This design was run with modified .lib files in place of the original ASAP7 PDK's. Gate delays, capacitances and power were changed (see the excerpt below), so these are not the results of the original ASAP7. The PDK's .lef, .gds and wire RC files are unchanged.

**config.mk**
```make
export PLATFORM = asap7
export DESIGN_NAME = uart_cmd_ctrl
export DESIGN_NICKNAME = d
export VERILOG_FILES = /design/src/rtl/uart_cmd_ctrl.sv
export SDC_FILE = /design/constraint.sdc
export NUM_CORES = 1
export LEC_CHECK = 0
export BUFFER_PORTS_ARGS = -buffer_cell BUFx2_ASAP7_75t_R
export CORE_UTILIZATION = 40
export CORNER = TC
export DETAILED_ROUTE_END_ITERATION = 7
export PLACE_DENSITY_LB_ADDON = 0.3
export SLEW_MARGIN = 20
export SYNTH_ARGS = -nofsm -noshare
export SYNTH_HDL_FRONTEND = slang
export SYNTH_SLANG_ARGS = --single-unit
export TC_NLDM_LIB_FILES = /design/modified/asap7sc7p5t_AO_RVT_TT_nldm_211120.lib /design/modified/asap7sc7p5t_INVBUF_RVT_TT_nldm_220122.lib /design/modified/asap7sc7p5t_OA_RVT_TT_nldm_211120.lib /design/modified/asap7sc7p5t_SIMPLE_RVT_TT_nldm_211120.lib /design/modified/asap7sc7p5t_SEQ_RVT_TT_nldm_220123.lib
```
**constraint.sdc**
```tcl
# times in ps, capacitances in fF
create_clock -name clk -period 1020 [get_ports clk]
set_input_delay 204 -clock clk [delete_from_list [all_inputs] [get_ports clk]]
set_output_delay 204 -clock clk [all_outputs]
set_load 2 [all_outputs]
```
**src/rtl/uart_cmd_ctrl.sv**
```systemverilog
// rtl/uart_cmd_ctrl.sv - UART command-frame controller with 16x8 register file
module uart_cmd_ctrl #(
    parameter logic [7:0] HEADER      = 8'hAA,
    parameter int         TIMEOUT_CYC = 208320,
    parameter int         ERR_W       = 8
) (
    input  logic             clk,
    input  logic             rst,
    input  logic             rx_valid,
    input  logic [7:0]       rx_data,
    output logic             wr_en,
    output logic [3:0]       wr_addr,
    output logic [7:0]       wr_data,
    input  logic [3:0]       rd_addr,
    output logic [7:0]       rd_data,
    output logic             busy,
    output logic             frame_err,
    output logic             timeout,
    output logic [ERR_W-1:0] err_cnt
);

    typedef enum logic [2:0] {
        S_IDLE   = 3'd0,
        S_ADDR   = 3'd1,
        S_DATA   = 3'd2,
        S_CSUM   = 3'd3,
        S_COMMIT = 3'd4
    } state_t;

    localparam int               GAP_W    = $clog2(TIMEOUT_CYC + 1);
    localparam logic [GAP_W-1:0] GAP_LAST = GAP_W'(TIMEOUT_CYC - 1);
    localparam logic [ERR_W-1:0] ERR_MAX  = '1;

    state_t           state;
    logic [GAP_W-1:0] gap;
    logic [7:0]       addr_byte;
    logic [7:0]       data_byte;
    logic [7:0]       csum;
    logic [7:0]       regs [16];

    // Checksum is the 8-bit wrapping sum of the address and data bytes
    assign csum    = addr_byte + data_byte;
    assign busy    = (state != S_IDLE);
    assign rd_data = regs[rd_addr];

    // Frame sequencer, gap timer, error counter and register file
    always_ff @(posedge clk or posedge rst) begin
        if (rst) begin
            state     <= S_IDLE;
            gap       <= '0;
            addr_byte <= '0;
            data_byte <= '0;
            wr_en     <= 1'b0;
            wr_addr   <= '0;
            wr_data   <= '0;
            frame_err <= 1'b0;
            timeout   <= 1'b0;
            err_cnt   <= '0;
            for (int i = 0; i < 16; i++) begin
                regs[i] <= '0;
            end
        end else begin
            wr_en     <= 1'b0;
            frame_err <= 1'b0;
            timeout   <= 1'b0;
            case (state)
                S_IDLE, S_COMMIT: begin
                    gap <= '0;
                    // wr_addr/wr_data were loaded on entry to COMMIT
                    if (state == S_COMMIT) begin
                        regs[wr_addr] <= wr_data;
                    end
                    if (rx_valid && rx_data == HEADER) begin
                        state <= S_ADDR;
                    end else begin
                        state <= S_IDLE;
                    end
                end
                S_ADDR, S_DATA, S_CSUM: begin
                    // A byte arriving on the expiry cycle still counts
                    if (rx_valid) begin
                        gap <= '0;
                        if (state == S_ADDR) begin
                            addr_byte <= rx_data;
                            state     <= S_DATA;
                        end else if (state == S_DATA) begin
                            data_byte <= rx_data;
                            state     <= S_CSUM;
                        end else if (rx_data == csum && addr_byte[7:4] == 4'h0) begin
                            wr_en   <= 1'b1;
                            wr_addr <= addr_byte[3:0];
                            wr_data <= data_byte;
                            state   <= S_COMMIT;
                        end else begin
                            frame_err <= 1'b1;
                            if (err_cnt != ERR_MAX) begin
                                err_cnt <= err_cnt + 1'b1;
                            end
                            state <= S_IDLE;
                        end
                    end else if (gap == GAP_LAST) begin
                        timeout <= 1'b1;
                        if (err_cnt != ERR_MAX) begin
                            err_cnt <= err_cnt + 1'b1;
                        end
                        gap   <= '0;
                        state <= S_IDLE;
                    end else begin
                        gap <= gap + 1'b1;
                    end
                end
                default: begin
                    gap   <= '0;
                    state <= S_IDLE;
                end
            endcase
        end
    end

endmodule

```
**asap7_excerpts/config.mk**
```make
# From asap7/config.mk (excerpt)
# The design's config.mk overrides what is set with ?=.
export DONT_USE_CELLS          = *x1p*_ASAP7* *xp*_ASAP7*
export DONT_USE_CELLS          += SDF* ICG*
export MIN_ROUTING_LAYER       ?= M2
export MIN_CLK_ROUTING_LAYER   ?= M4
export MAX_ROUTING_LAYER       ?= M7
```
**asap7_excerpts/tech.lef**
```lef
# From asap7/lef/asap7_tech_1x_201209.lef (excerpt)
LAYER M1
  TYPE ROUTING ;
  DIRECTION VERTICAL ;
  PITCH 0.036 ;
  WIDTH 0.018 ;
END M1
LAYER M2
  TYPE ROUTING ;
  DIRECTION HORIZONTAL ;
  WIDTH 0.018 ;
  PITCH 0.045 0.036 ;
END M2
LAYER M3
  TYPE ROUTING ;
  DIRECTION VERTICAL ;
  PITCH 0.036 ;
  WIDTH 0.018 ;
END M3
LAYER M4
  TYPE ROUTING ;
  DIRECTION HORIZONTAL ;
  PITCH 0.048 ;
  WIDTH 0.024 ;
END M4
LAYER M5
  TYPE ROUTING ;
  DIRECTION VERTICAL ;
  PITCH 0.048 ;
  WIDTH 0.024 ;
END M5
LAYER M6
  TYPE ROUTING ;
  DIRECTION HORIZONTAL ;
  PITCH 0.064 ;
  WIDTH 0.032 ;
END M6
LAYER M7
  TYPE ROUTING ;
  DIRECTION VERTICAL ;
  PITCH 0.064 ;
  WIDTH 0.032 ;
  TYPE ROUTING ;
  DIRECTION VERTICAL ;
END M7
# From asap7/lef/asap7sc7p5t_28_R_1x_220121a.lef (excerpt)
SITE asap7sc7p5t
  CLASS CORE ;
  SIZE 0.054 BY 0.270 ;
END asap7sc7p5t
```
**asap7_excerpts/setRC.tcl**
```tcl
# From asap7/setRC.tcl (excerpt)
# Resistance in kohm and capacitance in fF, per um of wire. Final timing uses extracted values instead.
set_layer_rc -layer M2 -resistance 4.62311E-02 -capacitance 1.84542E-01
set_layer_rc -layer M3 -resistance 3.63251E-02 -capacitance 1.53955E-01
set_layer_rc -layer M4 -resistance 2.03083E-02 -capacitance 1.89434E-01
set_layer_rc -layer M5 -resistance 1.93005E-02 -capacitance 1.71593E-01
set_layer_rc -layer M6 -resistance 1.18619E-02 -capacitance 1.76146E-01
set_layer_rc -layer M7 -resistance 1.25311E-02 -capacitance 1.47030E-01
set_wire_rc -signal -resistance 3.23151E-02 -capacitance 1.73323E-01
set_wire_rc -clock -resistance 5.13971E-02 -capacitance 1.44549E-01
```
**asap7_excerpts/modified/cells.lib**
```liberty
/* modified .lib: these are not the original PDK's values */
/* Excerpt of the modified library that the flow read. It holds, for a selection of cell families,
   the type with the most instances after synthesis of the first run. Some cells of the worst setup
   path after layout of the first run are included. Some of that path's arcs have their delay table,
   with only the index points near the path's slews and loads. Of an arc's conditions, only those
   that set its delay on the path are kept. Further tables are examples, with their first few index
   points only. Units and nominal conditions, the same in each file, are given once. Everything else
   is left out. */
/* /design/modified/asap7sc7p5t_AO_RVT_TT_nldm_211120.lib (modified) */
library (asap7sc7p5t_AO_RVT_TT_nldm_211120) {
  delay_model : table_lookup;
  capacitive_load_unit (1,ff);
  leakage_power_unit : "1pW";
  time_unit : "1ps";
  voltage_unit : "1V";
  input_threshold_pct_fall : 50;
  input_threshold_pct_rise : 50;
  nom_voltage : 0.7;
  output_threshold_pct_fall : 50;
  output_threshold_pct_rise : 50;
  slew_lower_threshold_pct_fall : 10;
  slew_lower_threshold_pct_rise : 10;
  slew_upper_threshold_pct_fall : 90;
  slew_upper_threshold_pct_rise : 90;
  lu_table_template (delay_template_7x7_x1) {
    variable_1 : input_net_transition;
    variable_2 : total_output_net_capacitance;
  }
  cell (AO21x1_ASAP7_75t_R) {
    area : 0.08748;
    leakage_power () {
      value : 100.706;
    }
    pin (Y) {
      direction : output;
      function : "(A1 * A2) + (B)";
      timing () {
        related_pin : "A2";
        timing_sense : positive_unate;
        timing_type : combinational;
        cell_fall (delay_template_7x7_x1) {
          index_1 ("10, 20");
          index_2 ("0.72, 1.44, 2.88");
          values ( \
            "16.4599, 18.9062, 23.0583", \
            "18.9043, 21.3438, 25.57" \
          );
        }
      }
    }
    pin (A1) {
      direction : input;
      capacitance : 0.45038;
    }
    pin (A2) {
      direction : input;
      capacitance : 0.461716;
    }
    pin (B) {
      direction : input;
      capacitance : 0.462297;
    }
  }
}
/* /design/modified/asap7sc7p5t_INVBUF_RVT_TT_nldm_220122.lib (modified) */
library (asap7sc7p5t_INVBUF_RVT_TT_nldm_211120) {
  lu_table_template (delay_template_7x7_x1) {
    variable_1 : input_net_transition;
    variable_2 : total_output_net_capacitance;
  }
  power_lut_template (power_template_7x7_x1) {
    variable_1 : input_transition_time;
    variable_2 : total_output_net_capacitance;
  }
  cell (BUFx2_ASAP7_75t_R) {
    area : 0.0729;
    leakage_power () {
      value : 81.8556;
    }
    pin (Y) {
      direction : output;
      function : "A";
      timing () {
        related_pin : "A";
        timing_sense : positive_unate;
        timing_type : combinational;
        cell_fall (delay_template_7x7_x1) {
          index_1 ("5, 10, 20, 40");
          index_2 ("1.44, 2.88");
          values ( \
            "14.0364, 16.3535", \
            "15.3173, 17.6508", \
            "18.1141, 20.3825", \
            "23.0062, 25.4004" \
          );
        }
      }
      internal_power () {
        related_pin : "A";
        rise_power (power_template_7x7_x1) {
          index_1 ("5, 10, 20");
          index_2 ("1.44, 2.88, 5.76");
          values ( \
            "0.15989, 0.167536, 0.17444", \
            "0.156536, 0.163547, 0.171367", \
            "0.149556, 0.154032, 0.159052" \
          );
        }
      }
    }
    pin (A) {
      direction : input;
      capacitance : 0.587707;
    }
  }
  cell (INVx1_ASAP7_75t_R) {
    area : 0.04374;
    leakage_power () {
      value : 41.4386;
    }
    pin (Y) {
      direction : output;
      function : "!A";
      timing () {
        related_pin : "A";
        timing_sense : negative_unate;
        timing_type : combinational;
        cell_fall (delay_template_7x7_x1) {
          index_1 ("40, 80, 160");
          index_2 ("11.52, 23.04, 46.08");
          values ( \
            "56.8743, 96.1734, 175.092", \
            "72.1184, 111.467, 190.285", \
            "97.657, 142.56, 221.44" \
          );
        }
      }
    }
    pin (A) {
      direction : input;
      capacitance : 0.613729;
    }
  }
}
/* /design/modified/asap7sc7p5t_OA_RVT_TT_nldm_211120.lib (modified) */
library (asap7sc7p5t_OA_RVT_TT_nldm_211120) {
  lu_table_template (delay_template_7x7_x1) {
    variable_1 : input_net_transition;
    variable_2 : total_output_net_capacitance;
  }
  power_lut_template (power_template_7x7_x1) {
    variable_1 : input_transition_time;
    variable_2 : total_output_net_capacitance;
  }
  cell (OA211x2_ASAP7_75t_R) {
    area : 0.11664;
    pin (Y) {
      direction : output;
      function : "(A1 * B * C) + (A2 * B * C)";
      timing () {
        related_pin : "B";
        timing_sense : positive_unate;
        timing_type : combinational;
        when : "(A1 * A2 * C)";
        cell_fall (delay_template_7x7_x1) {
          index_1 ("160, 320");
          index_2 ("1.44, 2.88, 5.76");
          values ( \
            "88.6784, 93.6315, 101.193", \
            "121.417, 127.094, 135.486" \
          );
        }
      }
    }
    pin (A1) {
      direction : input;
      capacitance : 0.356307;
    }
    pin (A2) {
      direction : input;
      capacitance : 0.377343;
    }
    pin (B) {
      direction : input;
      capacitance : 0.287483;
    }
    pin (C) {
      direction : input;
      capacitance : 0.295251;
    }
  }
  cell (OA21x2_ASAP7_75t_R) {
    area : 0.10206;
    leakage_power () {
      value : 117.363;
    }
    pin (Y) {
      direction : output;
      function : "(A1 * B) + (A2 * B)";
      timing () {
        related_pin : "B";
        timing_sense : positive_unate;
        timing_type : combinational;
        when : "(A1 * !A2)";
        cell_fall (delay_template_7x7_x1) {
          index_1 ("5, 10, 20, 40");
          index_2 ("1.44, 2.88");
          values ( \
            "18.0925, 21.2894", \
            "20.0198, 23.2137", \
            "23.869, 27.0629", \
            "30.3821, 33.6974" \
          );
        }
      }
      internal_power () {
        related_pin : "B";
        when : "(!A1 * A2)";
        rise_power (power_template_7x7_x1) {
          index_1 ("5, 10");
          index_2 ("1.44, 2.88");
          values ( \
            "0.147604, 0.154736", \
            "0.144457, 0.151375" \
          );
        }
      }
    }
    pin (A1) {
      direction : input;
      capacitance : 0.404919;
    }
    pin (A2) {
      direction : input;
      capacitance : 0.42697;
    }
    pin (B) {
      direction : input;
      capacitance : 0.418037;
    }
  }
}
/* /design/modified/asap7sc7p5t_SIMPLE_RVT_TT_nldm_211120.lib (modified) */
library (asap7sc7p5t_SIMPLE_RVT_TT_nldm_211120) {
  lu_table_template (delay_template_7x7_x1) {
    variable_1 : input_net_transition;
    variable_2 : total_output_net_capacitance;
  }
  cell (AND3x1_ASAP7_75t_R) {
    area : 0.08748;
    leakage_power () {
      value : 61.4636;
    }
    pin (Y) {
      direction : output;
      function : "(A * B * C)";
      timing () {
        related_pin : "A";
        timing_sense : positive_unate;
        timing_type : combinational;
        cell_rise (delay_template_7x7_x1) {
          index_1 ("5, 10");
          index_2 ("0.72, 1.44, 2.88");
          values ( \
            "15.3322, 17.9799, 22.5079", \
            "16.2393, 18.9201, 23.3961" \
          );
        }
      }
    }
    pin (A) {
      direction : input;
      capacitance : 0.465906;
    }
    pin (B) {
      direction : input;
      capacitance : 0.436882;
    }
    pin (C) {
      direction : input;
      capacitance : 0.436309;
    }
  }
  cell (MAJx2_ASAP7_75t_R) {
    area : 0.13122;
    leakage_power () {
      value : 100.287;
    }
    pin (Y) {
      direction : output;
      function : "(A * B) + (A * C) + (B * C)";
      timing () {
        related_pin : "A";
        timing_sense : positive_unate;
        timing_type : combinational;
        cell_rise (delay_template_7x7_x1) {
          index_1 ("5, 10");
          index_2 ("1.44, 2.88, 5.76");
          values ( \
            "23.7691, 27.9868, 35.1482", \
            "25.3871, 29.5964, 36.7575" \
          );
        }
      }
    }
    pin (A) {
      direction : input;
      capacitance : 0.579689;
    }
    pin (B) {
      direction : input;
      capacitance : 1.09388;
    }
    pin (C) {
      direction : input;
      capacitance : 0.93024;
    }
  }
  cell (NAND2x1_ASAP7_75t_R) {
    area : 0.08748;
    leakage_power () {
      value : 74.8131;
    }
    pin (Y) {
      direction : output;
      function : "(!A) + (!B)";
      timing () {
        related_pin : "A";
        timing_sense : negative_unate;
        timing_type : combinational;
        cell_rise (delay_template_7x7_x1) {
          index_1 ("5, 10, 20");
          index_2 ("0.72, 1.44, 2.88");
          values ( \
            "7.05643, 9.07208, 13.0035", \
            "8.2229, 10.3047, 14.223", \
            "10.7105, 12.7531, 16.7199" \
          );
        }
      }
    }
    pin (A) {
      direction : input;
      capacitance : 0.782245;
    }
    pin (B) {
      direction : input;
      capacitance : 0.782361;
    }
  }
  cell (NOR2x1_ASAP7_75t_R) {
    area : 0.08748;
    leakage_power () {
      value : 43.4933;
    }
    pin (Y) {
      direction : output;
      function : "(!A * !B)";
      timing () {
        related_pin : "A";
        timing_sense : negative_unate;
        timing_type : combinational;
        cell_rise (delay_template_7x7_x1) {
          index_1 ("5, 10, 20");
          index_2 ("0.72, 1.44");
          values ( \
            "6.83716, 8.90402", \
            "7.94484, 10.028", \
            "9.70351, 12.0216" \
          );
        }
      }
    }
    pin (A) {
      direction : input;
      capacitance : 0.86117;
    }
    pin (B) {
      direction : input;
      capacitance : 0.874775;
    }
  }
  cell (OR3x1_ASAP7_75t_R) {
    area : 0.08748;
    leakage_power () {
      value : 67.1748;
    }
    pin (Y) {
      direction : output;
      function : "(A) + (B) + (C)";
      timing () {
        related_pin : "C";
        timing_sense : positive_unate;
        timing_type : combinational;
        cell_fall (delay_template_7x7_x1) {
          index_1 ("10, 20");
          index_2 ("0.72, 1.44");
          values ( \
            "26.4573, 29.7304", \
            "28.3579, 31.6264" \
          );
        }
      }
    }
    pin (A) {
      direction : input;
      capacitance : 0.490952;
    }
    pin (B) {
      direction : input;
      capacitance : 0.459041;
    }
    pin (C) {
      direction : input;
      capacitance : 0.459279;
    }
  }
  cell (TIEHIx1_ASAP7_75t_R) {
    area : 0.04374;
    leakage_power () {
      value : 0.438416;
    }
    pin (H) {
      direction : output;
      function : "1";
    }
  }
  cell (XNOR2x2_ASAP7_75t_R) {
    area : 0.16038;
    leakage_power () {
      value : 118.269;
    }
    pin (Y) {
      direction : output;
      function : "(A * B) + (!A * !B)";
      timing () {
        related_pin : "A";
        timing_sense : positive_unate;
        timing_type : combinational;
        when : "B";
        cell_rise (delay_template_7x7_x1) {
          index_1 ("5, 10");
          index_2 ("1.44, 2.88, 5.76");
          values ( \
            "21.4503, 25.0704, 31.2872", \
            "22.5813, 26.2009, 32.4189" \
          );
        }
      }
    }
    pin (A) {
      direction : input;
      capacitance : 0.787851;
    }
    pin (B) {
      direction : input;
      capacitance : 0.761682;
    }
  }
}
/* /design/modified/asap7sc7p5t_SEQ_RVT_TT_nldm_220123.lib (modified) */
library (asap7sc7p5t_SEQ_RVT_TT_nldm_220123) {
  lu_table_template (delay_template_7x7) {
    variable_1 : input_net_transition;
    variable_2 : total_output_net_capacitance;
  }
  power_lut_template (passive_power_template_7x1) {
    variable_1 : input_transition_time;
  }
  cell (DFFASRHQNx1_ASAP7_75t_R) {
    area : 0.37908;
    leakage_power () {
      value : 207.76;
    }
    pin (QN) {
      direction : output;
      function : "IQN";
      timing () {
        related_pin : "CLK";
        timing_sense : non_unate;
        timing_type : rising_edge;
        cell_rise (delay_template_7x7) {
          index_1 ("5, 10, 20");
          index_2 ("0.72, 1.44, 2.88");
          values ( \
            "38.9774, 42.9192, 49.4012", \
            "40.2881, 44.2287, 50.7151", \
            "42.8382, 46.7919, 53.2714" \
          );
        }
      }
    }
    pin (CLK) {
      direction : input;
      capacitance : 0.499931;
      internal_power () {
        when : "(!D * !RESETN * !SETN * !QN)";
        rise_power (passive_power_template_7x1) {
          index_1 ("5, 10, 20");
          values ( \
            "0.240313, 0.237697, 0.233305" \
          );
        }
      }
    }
    pin (D) {
      direction : input;
      capacitance : 0.606613;
    }
    pin (RESETN) {
      direction : input;
      capacitance : 0.798973;
    }
    pin (SETN) {
      direction : input;
      capacitance : 1.16581;
    }
    ff (IQN,IQNN) {
      clear : "!SETN";
      clocked_on : "CLK";
      next_state : "!D";
      preset : "!RESETN";
    }
  }
}
```
The following results are with the modified .lib, not the original.
# ---- After elaboration in Yosys (flattened, before gate mapping)
# Cells that the tools add are included.
# W data, S select, Z words.
dict set report op_classes {
  bitwise_logic 4
  n_reduce_logical 14
  addsub 3
  n_eq_ne 12
  div_mod_pow 0
  magnitude_cmp 3
  n_mul 0
  shift 0
  muxes 35
}
# operator n
set op_table {}
lappend op_table {{$bwmux W128} 1}
lappend op_table {{$mux W8} 9}
lappend op_table {{$mux W18} 3}
lappend op_table {{$bmux W8 S4} 1}
lappend op_table {{$demux W8 S4} 1}
lappend op_table {{$add A18 B1 Y18 const B} 1}
lappend op_table {{$eq A18 B18 Y1 const B} 1}
lappend op_table {{$mux W3} 5}
lappend op_table {{$mux W1} 14}
lappend op_table {{$ge A5 B5 Y1 const B} 2}
lappend op_table {{$not A4 Y5} 2}
lappend op_table {{$reduce_and A5 Y1} 2}
lappend op_table {{$add A8 B1 Y8 const B} 1}
lappend op_table {{$add A8 B8 Y8} 1}
lappend op_table {{$eq A8 B8 Y1} 1}
lappend op_table {{$eq A8 B8 Y1 const B} 1}
lappend op_table {{$ne A8 B8 Y1 const B} 1}
lappend op_table {{$eq A3 B2 Y1 const B} 2}
lappend op_table {{$ne A2 B2 Y1 const B} 3}
lappend op_table {{$pmux W3 S2} 1}
lappend op_table {{$lt A5 B1 Y1 const B} 1}
lappend op_table {{$logic_not A4 Y1} 1}
lappend op_table {{$reduce_and A4 Y1} 1}
lappend op_table {{$eq A3 B1 Y1 const B} 1}
lappend op_table {{other kinds (11)} 14}
dict set report word_totals {
  latchBits 0
  in_bits 15
  word_cells 97
  mem_bits_rw 0
  mem_bits_ro 0
  out_inout_bits 32
  mem_count 0
  reg_bits 188
}

# ---- Depth between registers and ports, before layout
# Gate-level depths: netlist of the first run.
dict set report depth {
  ltp_word 8
  ltp_mapped 10
  ltp_nobuf 9
}

# ---- Least setup slack after synthesis of the first run
# No wires, ideal clock.
dict set report synth_timing {
  kind {in2out}
  startpoint {input port rd_addr[0]}
  endpoint {output port rd_data[0]}
  stages 7
  arrival_time_ps 366.2
  slack_ps 449.8
  path_buffers 2
  t_required_ps 816.0
  path_cell_list {BUFx2 -> BUFx2 -> INVx1 -> OA211x2 -> AO21x1 -> OA21x2 -> AO21x1}
}
dict set report synth_between {
  elab_chain_len 4
}
# item line
set synth_lines {}
lappend synth_lines {{start: declaration} 14} ;# input logic [3:0] rd_addr,
lappend synth_lines {{$not A4 Y5 (implied by the code)} 44} ;# assign rd_data = regs[rd_addr];
lappend synth_lines {{$bmux W8 S4} 44}
lappend synth_lines {{$mux W8 (implied by the code) (2 in series)} 44}
lappend synth_lines {{end: declaration} 15} ;# output logic [7:0] rd_data,
# No other way between the ends. The select of a mux whose other input is x is not followed.

# ---- Worst setup path in the final report of the first run
dict set report layout_timing {
  startpoint {input port rd_addr[1]}
  endpoint {output port rd_data[0]}
}
# The elaborated chain is that of the path after synthesis.

# ---- Cells and area after synthesis of the first run, for the excerpt's cell types
# cell n total_area_um2
set synth_cells_by_type {}
lappend synth_cells_by_type {BUFx2 218 15.892}
lappend synth_cells_by_type {DFFASRHQNx1 188 71.267}
lappend synth_cells_by_type {OA21x2 170 17.350}
lappend synth_cells_by_type {NAND2x1 168 14.697}
lappend synth_cells_by_type {INVx1 108 4.724}
lappend synth_cells_by_type {OR3x1 83 7.261}
lappend synth_cells_by_type {OA211x2 60 6.998}
lappend synth_cells_by_type {AND3x1 37 3.237}
lappend synth_cells_by_type {AO21x1 25 2.187}
lappend synth_cells_by_type {XNOR2x2 21 3.368}
lappend synth_cells_by_type {NOR2x1 11 0.962}
lappend synth_cells_by_type {MAJx2 4 0.525}
lappend synth_cells_by_type {TIEHIx1 1 0.044}
lappend synth_cells_by_type {{types not in the excerpt (24)} 127 14.930}
lappend synth_cells_by_type {{all cells} 1221 163.442}

# ---- Slew, load and delay along the final worst setup path of the first run
# Extracted parasitics: loads include the wires, and delays are computed at the effective capacitance, not at the whole load.
dict set report layout_path_start {
  kind {in2out}
  input_arrival_ps 204.0
}
# cell arc edge_in_out wire_delay_in_ps input_slew_ps load_fF cell_delay_ps
set layout_arcs {}
lappend layout_arcs {BUFx2 {A to Y} {rise to rise} 0.0 0.1 29.55 47.7}
lappend layout_arcs {INVx1 {A to Y} {rise to fall} 2.7 113.0 18.87 107.2}
lappend layout_arcs {OA211x2 {B to Y} {fall to fall} 4.3 161.4 0.53 85.8}
lappend layout_arcs {OR3x1 {C to Y} {fall to fall} 0.0 18.5 0.51 27.1}
lappend layout_arcs {OA21x2 {B to Y} {fall to fall} 0.0 10.1 0.64 18.3}
lappend layout_arcs {AO21x1 {A2 to Y} {fall to fall} 0.1 11.5 1.36 18.9}
lappend layout_arcs {BUFx2 {A to Y} {fall to fall} 0.2 12.4 2.21 17.1}
dict set report layout_path_end {
  arrival_time_ps 533.8
  t_required_ps 816.0
  slack_ps 282.2
}

The following results are with the modified .lib, not the original.
==> flow_metrics.tcl, run 1 <==
set metrics [dict create \
    hold_depth 1 \
    fmax_mhz 1360 \
    synth.avg_cell_area_sq_um 0.134 \
    grt_util_m4_pct 2.05 \
    r2r-start "data_byte[1]" \
    setup_slack_ps 282 \
    cts-resized-gates 0 \
    clock_latency_ps 70 \
    final_antenna_net_count 0 \
    tns_ps 0 \
    end_kind "primary output" \
    cts_setup_buffers 0 \
    arrival_ps 534 \
    ir_drop_mv 1.23 \
    hpwl_um 2190 \
    slew_viol_final 0 \
    period_share_pct 72.3 \
    status "finished clean" \
    cp.required_ps 816 \
    rsz0062_at_grt "no" \
    synthFlopType "DFFASRHQNx1" \
    first_pass_iters 4 \
    drc 0 \
    wl_m2_um 1320 \
    drive_above_1_share_pct 31.0 \
    ys_async_sr_fraction_pct 100 \
    power_density_nw_per_um2 3060 \
    die-area_sq_um 493 \
    synth-compound-area-share_pct 20.2 \
    top_usage_layer "M2" \
    fp-row-count 74 \
    max_cap_viol_count 0 \
    synth_xor_area_share_pct 2.98 \
    m4_length_um 279 \
    core-area_sq_um 402 \
    wl_per_cell_um 2.34 \
    setup_viol 0 \
    clock_skew_ps 5.93 \
    cts_tree "done" \
    cp_common_cell "BUFx2" \
    start_kind "input pin" \
    cpMaxStageDelayCell "INVx1" \
    area_growth_pct 3.91 \
    ys_seq_elements 188 \
    cts_buffers 17 \
    hp-class "reg2reg" \
    io_pins 47 \
    synth_simple_gate_area_share_pct 20.0 \
    gr-usage-m2_pct 20.3 \
    use_m3_pct 16.5 \
    drt_iter0_drc 283 \
    htree_levels 4 \
    dp_slack_ps 282 \
    m3WireLength_um 1650 \
    diodes 0 \
    routed_wl_um 3320 \
    synth_warnings 1 \
    die_y_um 22.2 \
    placedCellCount 1386 \
    final_cells 1418 \
    clk_pin_slew_worst_paths_ps 15 \
    cts_root_buffer "BUFx4" \
    synth_comb_area_leader "compound AO/OA/AOI/OAI gates" \
    total_power_w 0.000519 \
    fin_nets 1273 \
    grt_overflow_total 0 \
    cts_hold_buf 0 \
    grt_pass1_vias 9182 \
    layout_common_cells "DFFASRHQNx1 (188), TIEHIx1 (188), OA21x2 (170)" \
    hold_violations 0 \
    die_w_um 22.2 \
    path_class "in2out" \
    p_leak_nw 86.2 \
    min_period_ps 738 \
    min_from "data_byte[7]" \
    clk_path_buf_depth 2 \
    grt_usage_pct 8.35 \
    synth_adder_area_share_pct 0.446 \
    grt_max_degree 138 \
    grt_pass1_wl_um 5100 \
    crit_fanout 49 \
    synthDistinctLibCells 37 \
    initial_core_util_pct 40.6 \
    syn_area_sq_um 163 \
    io_buffer_count 46 \
    yosysSeqAreaShare_pct 43.6 \
    rr_worst_depth 9 \
    viasPerCell 7.47 \
    clock_sinks 188 \
    crit_chain "BUFx2 -> INVx1 -> OA211x2 -> OR3x1 -> OA21x2 -> AO21x1 -> BUFx2" \
    worst_slew_pin_slew_ps 251 \
    netlist_instances 1221 \
    max_stage_delay_ps 107 \
    startpoint "rd_addr[1]" \
    gp_congestion 0.578 \
    num_vias 10600 \
    maxSlewHeadroom_pct 21.5 \
]
[worst max-delay path, delay by kind of cell]
kind	cells	cell delay (ps)
AND/OR/NAND/NOR	1	27
buffers and inverters	3	172
AO/OA/AOI/OAI	3	123
[sequential cells by signal, summed over array words and instances (netlist names)]
signal and flops:
wr_addr 4, wr_en 1, timeout 1, gap 18
state 3, wr_data 8, frame_err 1, addr_byte 8
data_byte 8, err_cnt 8, regs 128
[worst paths after layout]
check / to / slack (ps)
min in group asynchronous: regs[75] / 160
worst max-delay path: rd_data[0] / 282
max in group asynchronous: regs[45] / 711
worst max register to register: wr_data[1] / 588
worst min register to register: wr_data[7] / 45
worst min-delay path: wr_data[7] / 45
[logic make-up after synthesis]
family          after synthesis
buf+inv                     328
xor+xnor                     30
fa+ha+maj                     5
compound gates              303
flops                       188
simple gates                366
other cells                   1
[cell usage after synthesis (5+ instances only)]
cell type    number  area (sq um)
AOI21x1          12          1.40
NAND2x1         168          14.7
OA211x2          60          7.00
AND2x2           16          1.40
INVx1           108          4.72
OR2x2            23          2.01
AND3x1           37          3.24
NOR2x1           11         0.962
XNOR2x2          21          3.37
OR4x1            15          1.53
XOR2x2            5         0.802
AO21x1           25          2.19
OAI21x1          15          1.75
OA21x2          170          17.4
BUFx2           218          15.9
OR3x1            83          7.26
DFFASRHQNx1     188          71.3
[power breakdown]
group	switching [W]	total, W	leakage, nW	internal (W)
sequential	0.0000223	0.000160	20.2	0.000138
combinational	0.0000770	0.000169	60.8	0.0000919
clock	0.0000946	0.000190	5.25	0.0000952
total	0.000194	0.000519	86.2	0.000325
[area by class of cell]
type	count	area, sq um
timing repair buffer	50	3.88
sequential	188	71.3
clock inverter	10	1.50
tap	148	4.32
fill	2014	233
clock buffer	22	4.59
multi-input combinational	704	71.3
inverter	108	4.77
tie	188	8.22
[metrics by stage]
| step | hold WS (ps) | util [%] | cell area (sq um) |
|---|---|---|---|
| 4_1_cts | 46.0 | 42.2 | 170 |
| 5_1_grt | 48.0 | 42.2 | 170 |
| 3_5_place_dp | 48.8 | 40.7 | 164 |
| 6_report | 45.3 | 42.2 | 170 |
| 3_3_place_gp | 48.3 | 40.7 | 164 |
| 2_1_floorplan | 46.2 | - | 172 |
[layer usage]
layer	up-vias	share of wire, %
M3	584	50
M4	52	8.4
M7	-	0
M5	0	1.9
M6	0	0
M2	6146	40
M1	3809	-
Note: power is estimated with default switching activity, not from simulation.
==> inputs of run 2 (changes only) <==
- ABC_AREA: unset -> 1
- clock period: 1020 -> 740 ps (I/O delays scaled with it)
The following results are with the modified .lib, not the original.
==> flow_metrics.tcl, run 2 <==
set metrics [dict create \
    status "finished with violations" \
    failed_checks "max-slew violations" \
    maxSlewHeadroom_pct -11.2 \
    cpMaxStageDelayCell "BUFx2" \
    syn_area_sq_um 155 \
    min_period_ps 509 \
    wl_m2_um 1200 \
    drt_iter0_drc 181 \
    clock_sinks 188 \
    synth.area.top_cells "DFFASRHQNx1 (46%), AO21x1 (9.8%), NAND2x1 (8.6%)" \
    die_w_um 21.7 \
    arrival_ps 361 \
    final_antenna_net_count 0 \
    yosysSeqAreaShare_pct 46.0 \
    start_kind "input pin" \
    first_pass_iters 6 \
    synth.avg_cell_area_sq_um 0.137 \
    drive_above_1_share_pct 16.9 \
    max_stage_delay_ps 42 \
    rsz0062_at_grt "no" \
    grt_pass1_wl_um 4820 \
    num_vias 9936 \
    area_growth_pct 8.44 \
    drc 0 \
    crit_family "buffers and inverters" \
    cts-resized-gates 0 \
    power_density_nw_per_um2 2780 \
    end_kind "primary output" \
    grt_pass1_vias 8847 \
    synthDistinctLibCells 27 \
    routed_wl_um 3060 \
    clk_pin_slew_worst_paths_ps 13 \
    cts_root_buffer "BUFx4" \
    grt_overflow_total 0 \
    synth_top_cell_area_share_pct 46.0 \
    fin_nets 1285 \
    die_y_um 21.7 \
    slew_viol_final 53 \
    netlist_instances 1135 \
    cts_buffers 17 \
    clock_latency_ps 68 \
    crit_chain "BUFx2 -> INVx1 -> BUFx3 -> AO21x1 -> AO21x1 -> NAND2x1 -> OA21x2 -> AO32x1 -> BUFx2" \
    rr_worst_depth 13 \
    placedCellCount 1394 \
    path_class "in2out" \
    wl_per_cell_um 2.15 \
    layout_common_cells "DFFASRHQNx1 (188), TIEHIx1 (188), AO21x1 (174)" \
    cts_tree "done" \
    hpwl_um 2010 \
    clk_path_buf_depth 2 \
    top_register "regs" \
    io_pins 47 \
    ir_drop_mv 1.64 \
    m4_length_um 284 \
    synth_top_cells_by_count "DFFASRHQNx1 (188), AO21x1 (174), NAND2x1 (152)" \
    ys_seq_elements 188 \
    crit_fanout 33 \
    synth_warnings 1 \
    grt_util_m4_pct 2.14 \
    gp_congestion 0.549 \
    layout.area.seq_sq_um 71.3 \
    period_share_pct 68.8 \
    io_buffer_count 46 \
    use_m3_pct 15.9 \
    die-area_sq_um 470 \
    final_cells 1425 \
    synth_top_cell_by_area "DFFASRHQNx1" \
    core-area_sq_um 382 \
    largest_reg_flops 128 \
    hold_violations 0 \
    gr-usage-m2_pct 19.5 \
    ys_async_sr_fraction_pct 100 \
    grt_max_degree 129 \
    tns_ps 0 \
    hp-class "reg2reg" \
    synth.most_common_cell "DFFASRHQNx1" \
    fmax_mhz 1960 \
    initial_core_util_pct 40.6 \
    synthFlopType "DFFASRHQNx1" \
    multiInputGateArea_sq_um 70.3 \
    worst-path-buf-inv 4 \
    worst_slew_pin_slew_ps 356 \
    reg.largest.list "regs: 128 flops, gap: 18 flops" \
    cp_num_cells 9 \
    grt_usage_pct 7.98 \
    cts_setup_buffers 0 \
    cp.required_ps 592 \
    m3WireLength_um 1540 \
    clock_skew_ps 5.04 \
    hold_depth 1 \
    nFillCells 1907 \
    viasPerCell 6.97 \
    max_cap_viol_count 0 \
    top_usage_layer "M2" \
    diodes 0 \
    p_leak_nw 84.7 \
    htree_levels 4 \
    fp-row-count 72 \
    setup_viol 0 \
    cts_hold_buf 0 \
]
## run 2: cells by family after synthesis
logic type	Yosys count	synth area share, %
compound gates	329	20.8
other cells	1	0.0282
fa+ha+maj	1	0.132
xor+xnor	10	1.06
simple gates	391	23.4
flops	188	46.0
buf+inv	215	8.62
## run 2: where the power goes
group,leakage [nW],internal [W],switching (W)
Clock,4.86,0.000125,0.000124
Sequential,19.2,0.000152,0.00000344
Combinational,60.7,0.0000220,0.0000416
Total,84.7,0.000299,0.000169
## run 2: path summary, 6_finish.rpt
check,startpoint,end,slack (ps)
worst min-delay path,gap[13],gap[13],43
worst min register to register,gap[13],gap[13],43
min in group asynchronous,rst,gap[15],100
worst max register to register,data_byte[1],wr_data[0],415
max in group asynchronous,rst,regs[120],444
worst max-delay path,rd_addr[1],rd_data[4],231
## run 2: cell type report
class                   count  area share [%]
repair buffers             52            2.34
clock inverters             8           0.841
well taps                 144            2.50
multi-input cells         731            41.8
flip-flops and latches    188            42.4
tie cells                 188            4.89
clock buffers              23            2.69
inverters                  91            2.49
## run 2: per-layer routing
metal / vias up / part of all wire, %
M7: - / 0
M6: 0 / 0
M5: 0 / 1.2
M4: 52 / 9.3
M3: 489 / 50
M2: 5681 / 39
M1: 3714 / -
## run 2: stage by stage
stage / instance area, sq um / hold slack, ps / utilization [%] / total power [W] / worst slack, ps
4_1_cts: 168 / 43.4 / 44.0 / 0.000471 / 232
3_3_place_gp: 162 / 42.6 / 42.4 / 0.000222 / 230
2_1_floorplan: 163 / 41.2 / - / 0.000214 / 291
6_report: 168 / 42.5 / 44.0 / 0.000468 / 231
5_1_grt: 168 / 44.8 / 44.0 / 0.000486 / 222
3_5_place_dp: 162 / 43.7 / 42.4 / 0.000223 / 233
